==> src/rtl/flow_led_gen.sv <==
// ---------------------------------------------------------------------------
// flow_led_gen -- parametrised flowing-LED pattern generator
//
// A prescaler divides sys_clk into step events, one every CNT_MAX+1 enabled
// cycles. Each step advances an LED_W-bit pattern in one of four modes:
// rotate left, rotate right, bounce, or blink. Changing mode reloads the
// pattern with the seed of the new mode and restarts the prescaler.
//
// Ports:
//   sys_clk    in   1      system clock
//   sys_rst    in   1      synchronous, active-high reset
//   en         in   1      run enable; 0 freezes prescaler and pattern
//   mode       in   2      00 rotate left, 01 rotate right, 10 bounce, 11 blink
//   led_out    out  LED_W  registered LED drive
//   step_tick  out  1      registered strobe, high in the first cycle of a new step value
//   dir        out  1      bounce direction (0 toward MSB, 1 toward LSB), registered
//
// Optional feature macro: FLOW_LED_TRAIL_EN
//   When defined, shift modes (00/01/10) light the current position and the
//   position before the latest step, giving a two-LED trail. Blink is unchanged.
// ---------------------------------------------------------------------------
module flow_led_gen #(
    parameter int LED_W   = 8,
    parameter int CNT_W   = 24,
    parameter int CNT_MAX = 2
) (
    input  logic             sys_clk,
    input  logic             sys_rst,
    input  logic             en,
    input  logic [1:0]       mode,
    output logic [LED_W-1:0] led_out,
    output logic             step_tick,
    output logic             dir
);

    typedef enum logic [1:0] {
        MODE_ROL    = 2'b00,
        MODE_ROR    = 2'b01,
        MODE_BOUNCE = 2'b10,
        MODE_BLINK  = 2'b11
    } mode_e;

    localparam logic [CNT_W-1:0] CNT_MAX_C = CNT_W'(CNT_MAX);

    mode_e            mode_in;
    mode_e            mode_q;
    logic [CNT_W-1:0] cnt_q, cnt_d;
    logic [LED_W-1:0] pos_q, pos_d;
    logic             dir_q, dir_d;
    logic             tick_q, tick_d;

    logic             reload;
    logic             step;
    logic [LED_W-1:0] rol, ror, shl, shr;

    assign mode_in = mode_e'(mode);

    function automatic logic [LED_W-1:0] seed_of(input mode_e m);
        logic [LED_W-1:0] s;
        s = '0;
        case (m)
            MODE_ROR:   s[LED_W-1] = 1'b1;
            MODE_BLINK: s = '1;
            default:    s[0] = 1'b1;
        endcase
        return s;
    endfunction

    // A mode change always wins: it reloads even while disabled and masks any
    // coincident terminal count.
    assign reload = (mode_in != mode_q);
    assign step   = en && !reload && !(cnt_q < CNT_MAX_C);

    // Shift-based rotations degrade to "hold" when LED_W == 1.
    assign rol = (pos_q << 1) | (pos_q >> (LED_W - 1));
    assign ror = (pos_q >> 1) | (pos_q << (LED_W - 1));
    assign shl = pos_q << 1;
    assign shr = pos_q >> 1;

    always_comb begin
        // NOTE: every combinational output gets a default first so no path
        // through the branches below leaves a variable unassigned (no latch).
        cnt_d  = cnt_q;
        pos_d  = pos_q;
        dir_d  = dir_q;
        tick_d = 1'b0;

        if (reload) begin
            cnt_d = '0;
            dir_d = 1'b0;
            pos_d = seed_of(mode_in);
        end else if (en) begin
            if (cnt_q < CNT_MAX_C) begin
                cnt_d = cnt_q + CNT_W'(1);
            end else begin
                cnt_d  = '0;
                tick_d = 1'b1;
                case (mode_q)
                    MODE_ROL:   pos_d = rol;
                    MODE_ROR:   pos_d = ror;
                    MODE_BLINK: pos_d = ~pos_q;
                    default: begin
                        // Bounce: direction flips on the same edge that
                        // lands on an end LED, so ends are lit for one step.
                        if (LED_W > 1) begin
                            if (!dir_q) begin
                                pos_d = shl;
                                if (shl[LED_W-1]) dir_d = 1'b1;
                            end else begin
                                pos_d = shr;
                                if (shr[0]) dir_d = 1'b0;
                            end
                        end
                    end
                endcase
            end
        end
    end

    always_ff @(posedge sys_clk) begin
        // NOTE: state registers use non-blocking assignments so every flop
        // samples pre-edge values regardless of statement order.
        if (sys_rst) begin
            cnt_q  <= '0;
            mode_q <= MODE_ROL;
            pos_q  <= LED_W'(1);
            dir_q  <= 1'b0;
            tick_q <= 1'b0;
        end else begin
            cnt_q  <= cnt_d;
            mode_q <= mode_in;
            pos_q  <= pos_d;
            dir_q  <= dir_d;
            tick_q <= tick_d;
        end
    end

    assign step_tick = tick_q;
    assign dir       = dir_q;

`ifdef FLOW_LED_TRAIL_EN
    logic [LED_W-1:0] prev_q, prev_d;
    logic [LED_W-1:0] led_q, led_d;

    always_comb begin
        prev_d = prev_q;
        if (reload) begin
            prev_d = '0;
        end else if (step && mode_q != MODE_BLINK) begin
            prev_d = pos_q;
        end
        // mode_in is what mode_q holds after this edge.
        led_d = (mode_in == MODE_BLINK) ? pos_d : (pos_d | prev_d);
    end

    always_ff @(posedge sys_clk) begin
        if (sys_rst) begin
            prev_q <= '0;
            led_q  <= LED_W'(1);
        end else begin
            prev_q <= prev_d;
            led_q  <= led_d;
        end
    end

    assign led_out = led_q;
`else
    assign led_out = pos_q;
`endif

    logic unused_step;
    assign unused_step = step;

endmodule

==> config.mk <==
export PLATFORM = asap7
export DESIGN_NAME = flow_led_gen
export DESIGN_NICKNAME = d
export VERILOG_FILES = /design/src/rtl/flow_led_gen.sv
export SDC_FILE = /design/constraint.sdc
export NUM_CORES = 1
export LEC_CHECK = 0
export ABC_AREA = 1
export BUFFER_PORTS_ARGS = -buffer_cell BUFx2_ASAP7_75t_R
export CORE_UTILIZATION = 56
export CORNER = WC
export DETAILED_ROUTE_END_ITERATION = 10
export PLACE_DENSITY = 0.78
export SYNTH_ARGS = -nofsm -noshare
export SYNTH_HDL_FRONTEND = slang
export SYNTH_SLANG_ARGS = --single-unit
==> constraint.sdc <==
# times in ps, capacitances in fF
create_clock -name sys_clk -period 330 [get_ports sys_clk]
set_input_delay 0 -clock sys_clk [delete_from_list [all_inputs] [get_ports sys_clk]]
set_output_delay 0 -clock sys_clk [all_outputs]
set_load 1 [all_outputs]
==> results of run 1 <==
## cell type report
| cell class | count | area [µm²] |
|---|---|---|
| multi-input combinational | 99 | 12.5 |
| fill | 162 | 8.76 |
| sequential | 14 | 4.08 |
| timing repair buffer | 32 | 2.62 |
| tap | 40 | 1.17 |
| inverter | 19 | 0.875 |
| clock buffer | 4 | 0.335 |
## power breakdown
| group | leakage (nW) | switching, mW | internal [mW] | total [mW] |
|---|---|---|---|---|
| combinational | 174 | 0.0248 | 0.0175 | 0.0425 |
| clock | 4.71 | 0.0134 | 0.0116 | 0.0250 |
| sequential | 38.8 | 0.00339 | 0.0430 | 0.0465 |
| total | 217 | 0.0417 | 0.0721 | 0.114 |
## routing by layer
metal  global-route usage [%]  part of all wire, %  vias up
M4                       2.26                   10       11
M3                       13.5                   48       65
M1                          -                    -      519
M5                       1.95                  2.5        0
M6                          0                    0        0
M7                          0                    0        -
M2                       16.2                   39      686
## placed cells by master (no fill, tap or decap), drive strengths merged
| cell | instances |
|---|---|
| NAND2 | 16 |
| XOR2 | 2 |
| AND3 | 4 |
| AND4 | 1 |
| NOR2 | 8 |
| NAND3 | 20 |
| INV | 19 |
| OA211 | 2 |
| BUF | 36 |
| AND2 | 6 |
| XNOR2 | 3 |
| OAI21 | 14 |
| NOR3 | 3 |
| OA21 | 1 |
| AO21 | 2 |
| DFFHQN | 14 |
| AOI211 | 7 |
| AOI21 | 10 |
## worst min-delay path, delay by kind of cell
family | cells | cell delay [ps]
AO/OA/AOI/OAI | 1 | 14
buffers and inverters | 3 | 76
## cell families after synthesis
group / after synthesis / synth area share (%)
xor gates and xnor gates: 5 / 4.57
AOI/OAI and AO/OA: 36 / 25.4
buffers and inverters: 25 / 8.33
DFF: 14 / 22.9
and+or+nand+nor: 58 / 38.9
## stage by stage
step	setup TNS (ps)	setup WS (ps)	std cells	utilization, %	instance area (µm²)
final	0	3.06	208	71.1	21.6
after global routing	-22.5	-6.29	208	71.1	21.6
after CTS	0	1.12	205	69.7	21.1
after detailed placement	-51.2	-11.4	195	67.0	20.3
after global placement	-19.4	-4.20	195	67.0	20.3
after floorplan	0	17.4	138	-	17.9
## worst paths after layout
kind / from / end / slack (ps)
worst max register to register: mode_q[1] / led_out[6] / 3
worst max-delay path: mode_q[1] / led_out[6] / 3
worst min register to register: cnt_q[1] / cnt_q[1] / 117
worst min-delay path: sys_rst / led_out[7] / 2
## flip-flops by register name, summed over array words and instances, names as in the netlist
| register | flops |
|---|---|
| dir | 1 |
| cnt_q | 2 |
| mode_q | 2 |
| led_out | 8 |
| step_tick | 1 |
## timing repair
action | 4_1_cts | 5_1_grt
setup endpoints to repair | 7 | 8
gates resized for setup | 1 | 4
endpoints found under the hold margin | 5 | 0
hold buffers | 6 | 0
setup buffers | 0 | 3
==> flow_summary.ini, run 1 <==
[synthesis]
synthFlopType = DFFHQNx1
ys_seq_elements = 14
postSynthAreaPerCell_um2 = 0.129
synth_common_cells = 20 x NAND3x1, 16 x INVx1, 15 x NAND2x1
ys_types = 24
synthTopCellsByArea = DFFHQNx1 23%, NAND3x1 18%, OAI21x1 9.1%
yosysMostFrequentCell = NAND3x1
synth_top_area_share_pct = 22.9
ys_seq_area_share_pct = 22.9
synthArstFlopShare_pct = 0
syn_inst = 138
ys_warn_count = 1
syn_area_um2 = 17.9
synth.largest_area_cell = DFFHQNx1
syn_nets = 143

[sta]
rsz0062_at_grt = yes
fin_crit_sh_pct = 99.1
tightest_slew_ps = 177
fmax_ghz = 3.06
relSlewSlack_pct = 44.7
fin_crit_ps = 327
hold_viol = 0
slew_violations = 0
skew_ps = 5.11
fin_hold_ws_ps = 2.05
setup-violations-final = 0

[grt]
grt_pass1_vias = 1196
grt_start_max_net_pins = 16
grt-ovfl-total = 0
grt_pass1_wl_um = 523
grt_usage_pct = 6.95

[final_layout]
n_antenna_cell = 0
final_nets = 174
layout-drive-gt1-share_pct = 33.9
syn_to_final_growth_pct = 20.7

[routing]
drtIter0Drc = 5
drt_wl_total_um = 317
dr.pass1.iters = 2
m4_wirelength_um = 32
drc = 0
wl_m2_um = 124
via_count = 1281
routed_via_density = 6.16
ant_nets = 0
wire_per_inst_um = 1.52
dr_wl_m3_um = 151

[floorplan]
start_util_pct = 58.9
io_pins = 15
core_area_um2 = 30.3
row_count = 20
dieHeight_um = 7.65
fp.dieW_um = 7.65
die_area_um2 = 58.5

[clock_tree]
cts_sinks = 14
numCtsBuffers = 3
clockBufferDepth = 2
root_buffer = BUFx2
htreeDepth = 1
clk_pin_slew_ps = 41
clk_latency_ps = 64
cts_tree = done

[outcome]
status = complete, no violations

[worst_setup_path]
critical_path_class = flop to flop
r2r_cells = 6
crit_family = flip-flops
cp_cell_sequence = BUFx3 -> XNOR2x2 -> NOR2x2 -> BUFx3 -> OAI21x1 -> AOI21x1
cp-start-kind = flop
cp.depth = 6
cp_max_fo = 4
cp_slowest_cell = DFFHQNx1
slowest_delay_ps = 94
cp-end-kind = flop
path_buf_inv = 2
required_ps = 373
cp.arrival_ps = 370
cpMostUsedCell = BUFx3

[worst_hold_path]
hold_path_depth = 4
hold_path.class = input port to flop

[placement]
port-buffer-count = 14
place_congestion = 0.485
hpwl_um = 246

[power_and_ir_drop]
powerDensity_nw_per_um2 = 5290
leakage_nw = 217
peakVddDrop_mv = 4.04
power.total_mw = 0.114

[run]
drv_cap = 0
Note: power is estimated with default switching activity, not from simulation.
==> inputs of run 2 (changes only) <==
CORE_ASPECT_RATIO = 0.75   (was unset)
clock period = 352 ps   (was 330 ps; I/O delays follow)
==> run 2 against run 1 <==
Net effect:
- first-iteration DRC count increased to 6.4 times the previous value
- register-to-register slack improved by 5 ps
- non-clock buffer count decreased by 7
- final cell count fell by 6.3%
- worst setup slack better by 5.4 ps
- sequential share of layout area rose by 0.93 points
- clock-buffer cell count unchanged
- critical endpoint is now led_out[2]
==> flow_summary.ini, run 2 (synthesis gave the netlist of run 1 again) <==
[outcome]
status = complete, no violations

[final_layout]
most-common-layout-cells = 25 x BUFx2, 20 x NAND3x1, 16 x INVx1, 15 x NAND2x1, 14 x OAI21x1
layout-drive-gt1-share_pct = 31.1
largest_reg_flops = 8
finish.utilization_pct = 69.4
mostFrequentLayoutCell = BUFx2
final_nets = 167
n_antenna_cell = 0
syn_to_final_growth_pct = 15.5

[floorplan]
fp.dieW_um = 8.52
core_area_um2 = 29.7
row_count = 17
die_area_um2 = 58.7
start_util_pct = 60.0
io_pins = 15
dieHeight_um = 6.89

[sta]
fin_crit_sh_pct = 97.6
fin_crit_ps = 344
slew_violations = 0
tightest_slew_ps = 180
fin_hold_ws_ps = 1.03
hold_viol = 0
skew_ps = 4.47
relSlewSlack_pct = 43.9
rsz0062_at_grt = no
fmax_ghz = 2.91
fin_ws_ps = 8.42
setup-violations-final = 0
tns_ps = 0

[grt]
grt-ovfl-total = 0
grt_pass1_vias = 1202
use_m3_pct = 13.5
grt_start_max_net_pins = 19
use_m4_pct = 4.04
grt_pass1_wl_um = 561
top_usage_layer = M2
m2_usage_pct = 18.0
grt_usage_pct = 7.59

[worst_setup_path]
path_buf_inv = 1
cp_slowest_cell = DFFHQNx1
cp.arrival_ps = 386
cp-end-kind = flop
cp-start-kind = flop
required_ps = 395
crit_family = simple AND/OR/NAND/NOR gates
slowest_delay_ps = 94
cp_max_fo = 6
cp_cell_sequence = BUFx3 -> XNOR2x2 -> NOR3x1 -> NOR2x2 -> AOI21x1
critical_path_class = flop to flop

[routing]
ant_nets = 0
drc = 0
dr.pass1.iters = 2
drtIter0Drc = 32
routed_via_density = 6.50
via_count = 1268
wire_per_inst_um = 1.71
drt_wl_total_um = 333

[clock_tree]
numCtsBuffers = 3
cts_tree = done
clockBufferDepth = 2
clk_pin_slew_ps = 42
htreeDepth = 1
root_buffer = BUFx2
clk_latency_ps = 64
cts_sinks = 14

[power_and_ir_drop]
peakVddDrop_mv = 1.85
leakage_nw = 205
powerDensity_nw_per_um2 = 5070

[placement]
dp_slack_ps = 3.07
hpwl_um = 243
port-buffer-count = 14
place_congestion = 0.479

[worst_hold_path]
hold_path.class = input port to flop

[run]
drv_cap = 0
[run 2: changes by cell type in the layout (fill, tap and decap cells not counted)]
cell	previous run	this run
BUFx3	2	1
DFFHQNx1	14	13
BUFx4f	2	1
NOR3x2	1	0
BUFx2	29	25
NOR3x1	2	3
BUFx6f	3	2
DFFHQNx2	0	1
[run 2: cell type report]
class | count | area [µm²]
flip-flops and latches | 14 | 4.10
clock buffers | 4 | 0.335
repair buffers | 25 | 1.98
well taps | 34 | 0.991
fillers | 157 | 9.11
inverters | 19 | 0.875
multi-input cells | 99 | 12.3
[run 2: per-stage QoR]
step | power, mW | instances | cell area [µm²]
floorplan | 0.0747 | 138 | 17.9
global placement | 0.0810 | 184 | 19.7
detailed placement | 0.0812 | 184 | 19.7
CTS | 0.105 | 194 | 20.5
global route | 0.108 | 195 | 20.6
finish | 0.105 | 195 | 20.6
[run 2: power by group]
group | switching (mW) | internal, mW | total, mW
combinational | 0.0226 | 0.0145 | 0.0373
sequential | 0.00349 | 0.0404 | 0.0439
clock | 0.0125 | 0.0108 | 0.0234
total | 0.0387 | 0.0657 | 0.105
[run 2: layer usage]
metal	vias up	wire, µm
M1	506	-
M6	0	0
M3	72	151
M2	678	130
M7	-	0
M4	12	41
M5	0	9
[run 2: final timing paths]
check / to / cells past startpoint / slack (ps) / start
setup / recovery: led_out[2] / 5 / 8 / mode_q[1]
setup reg to reg: led_out[2] / 5 / 8 / mode_q[1]
hold reg to reg: cnt_q[1] / 3 / 118 / cnt_q[1]
hold / removal: led_out[7] / 4 / 1 / sys_rst
[run 2: repair_timing]
item / in CTS / in global routing
setup endpoints to repair: 3 / 7
endpoints found under the hold margin: 5 / 0
gates resized for setup: 1 / 1
hold buffers: 6 / 0
setup buffers: 0 / 1
[run 2: worst min-delay path: cells and delay by family]
kind / cells / cell delay [ps]
AOI/OAI and AO/OA: 1 / 15
buffers and inverters: 3 / 75
==> inputs of run 3 (changes only) <==
ABC_AREA = unset   (was 1)
CORE_UTILIZATION = 54   (was 56)
PLACE_DENSITY = 0.77   (was 0.78)
==> run 3 against run 2 <==
Net effect:
- die area shrank 11%
- non-clock buffer count up 7
- highest routed layer unchanged
- clock power barely moved
- worst setup slack worse by 3.3 ps
- power fell by 6.8%
- critical path type unchanged
==> flow_summary.ini, run 3 <==
[final_layout]
most-common-layout-cells = 31 x BUFx2, 15 x INVx1, 14 x OA211x2, 14 x DFFHQNx1, 9 x OAI21x1
finish.utilization_pct = 69.0
n_fill_cell = 130
mostFrequentLayoutCell = BUFx2
fin_cells = 180
seqCellArea_um2 = 4.08
multiInputGateArea_um2 = 9.10
largest_reg_flops = 8
final_nets = 154
n_antenna_cell = 0
layout-drive-gt1-share_pct = 52.0
syn_to_final_growth_pct = 20.9

[floorplan]
core_area_um2 = 25.7
io_pins = 15
die_area_um2 = 52.1
start_util_pct = 57.0
dieHeight_um = 6.51
row_count = 16
fp.dieW_um = 8.01

[clock_tree]
htreeDepth = 1
cts_tree = done
clockBufferDepth = 2
clk_latency_ps = 64
clk_pin_slew_ps = 41
root_buffer = BUFx2
cts_sinks = 14
numCtsBuffers = 3

[synthesis]
ys_types = 24
postSynthAreaPerCell_um2 = 0.122
synth_comb_area_leader = compound AO/OA/AOI/OAI gates
synth_simple_gate_area_share_pct = 22.0
ys_warn_count = 1
synth_top_area_share_pct = 27.9
synthFlopType = DFFHQNx1
synth_fa_ha_area_share_pct = 0
yosys.area_share.xor_xnor_pct = 2.19
synth.largest_area_cell = DFFHQNx1
synth_compound_area_share_pct = 37.5
syn_inst = 120
ys_seq_elements = 14
synthTopCellsByArea = DFFHQNx1 28%, OA211x2 11%, AOI221x1 8.4%
syn_area_um2 = 14.6
yosysMostFrequentCell = INVx1
syn_nets = 125
synth_common_cells = 15 x INVx1, 14 x DFFHQNx1, 14 x OA211x2
ys_seq_area_share_pct = 27.9
synthArstFlopShare_pct = 0

[placement]
place_congestion = 0.501
place_inst = 166
hpwl_um = 213
port-buffer-count = 14

[worst_hold_path]
hold_path.class = input port to flop

[routing]
via_count = 1204
routed_via_density = 6.69
drc = 0
wl_m2_um = 119
dr.pass1.iters = 3
drt_wl_total_um = 292
dr_wl_m3_um = 131
ant_nets = 0
wire_per_inst_um = 1.62
drtIter0Drc = 22
m4_wirelength_um = 32

[sta]
setup-violations-final = 0
slew_violations = 0
skew_ps = 4.78
tns_ps = 0
fmax_ghz = 2.88
relSlewSlack_pct = 74.5
fin_crit_ps = 347
hold_viol = 0
rsz0062_at_grt = yes
fin_crit_sh_pct = 98.5
fin_hold_ws_ps = 5.29
tightest_slew_ps = 81.6

[power_and_ir_drop]
p_int_mw = 0.0664
clock_power_share_pct = 24.2
p_seq_share_pct = 45.2
power.total_mw = 0.0974
powerDensity_nw_per_um2 = 5510
netSwitchingFraction_pct = 31.6
combPwrFrac_pct = 30.7
peakVddDrop_mv = 1.46
p_switching_mw = 0.0308
leakage_nw = 206

[grt]
grt_usage_pct = 7.23
grt_pass1_wl_um = 479
grt_pass1_vias = 1044
grt-ovfl-total = 0
grt_start_max_net_pins = 13

[worst_setup_path]
cp_max_fo = 6
cp-end-kind = flop
cp-start-kind = flop
cp.arrival_ps = 389
required_ps = 394
critical_path_class = flop to flop

[run]
drv_cap = 0

[outcome]
status = complete, no violations
[run 3: cell types whose count changed in the layout (fill, tap and decap cells not counted), moves of 5 or more]
| cell | delta |
|---|---|
| OAI21x1 | -5 |
| OA211x2 | +12 |
| AOI211x1 | -6 |
| AOI21x1 | -10 |
| AOI221x1 | +6 |
| OA21x2 | +6 |
| BUFx2 | +6 |
| NAND2x1 | -7 |
| NAND3x1 | -20 |
| OR2x2 | +7 |
[run 3: metal layers]
metal / part of all wire, % / track usage, % / vias up
M6: 0 / 0 / 0
M3: 45 / 12.8 / 78
M1: - / - / 480
M5: 2.7 / 2.14 / 0
M2: 41 / 17.6 / 636
M4: 11 / 2.80 / 10
M7: 0 / 0 / -
[run 3: cell type report]
cell class / instances / area share, %
Inverter: 17 / 4.37
Multi-Input combinational cell: 81 / 51.4
Tap cell: 32 / 5.27
Clock buffer: 4 / 1.89
Timing Repair Buffer: 32 / 14.0
Sequential cell: 14 / 23.1
[run 3: final timing paths]
path	startpoint	endpoint	depth (start not counted)	slack, ps
worst min-delay path	mode[0]	mode_q[0]	3	5
worst min register to register	led_out[2]	led_out[2]	1	106
worst max-delay path	mode_q[1]	led_out[6]	5	5
worst max register to register	mode_q[1]	led_out[6]	5	5
[run 3: cell families after synthesis]
kind of cell           count (synthesis)
flip-flops                            14
buffers and inverters                 25
AO/OA/AOI/OAI                         43
XOR/XNOR                               2
AND/OR/NAND/NOR                       36
[run 3: metrics by stage]
step           instance area, µm²  setup slack [ps]
6_report                     17.7              5.15
5_1_grt                      17.7             -1.53
4_1_cts                      17.5              4.24
3_5_place_dp                 16.6              6.81
3_3_place_gp                 16.6              10.4
2_1_floorplan                14.7             -13.8
[run 3: timing repair]
item | 4_1_cts | 5_1_grt
endpoints found under the setup margin | 1 | 6
hold endpoints to repair | 11 | 0
hold buffers | 7 | 0
pin swaps | 1 | 5
resized for setup | 1 | 2
setup buffers | 1 | 2
[run 3: power by group through the flow]
stage          logic, mW  registers, mW  clock network (mW)
2_1_floorplan     0.0225         0.0451                   0
3_3_place_gp      0.0278         0.0454                   0
3_5_place_dp      0.0280         0.0453                   0
4_1_cts           0.0294         0.0439              0.0238
5_1_grt           0.0312         0.0442              0.0247
6_report          0.0299         0.0440              0.0235
[run 3: worst max-delay path: stages, from the launching register on]
cell,delay (ps)
DFFHQNx1,98
BUFx6f,40
OR3x1,41
OA211x2,56
OA22x2,59
AOI221x1,29
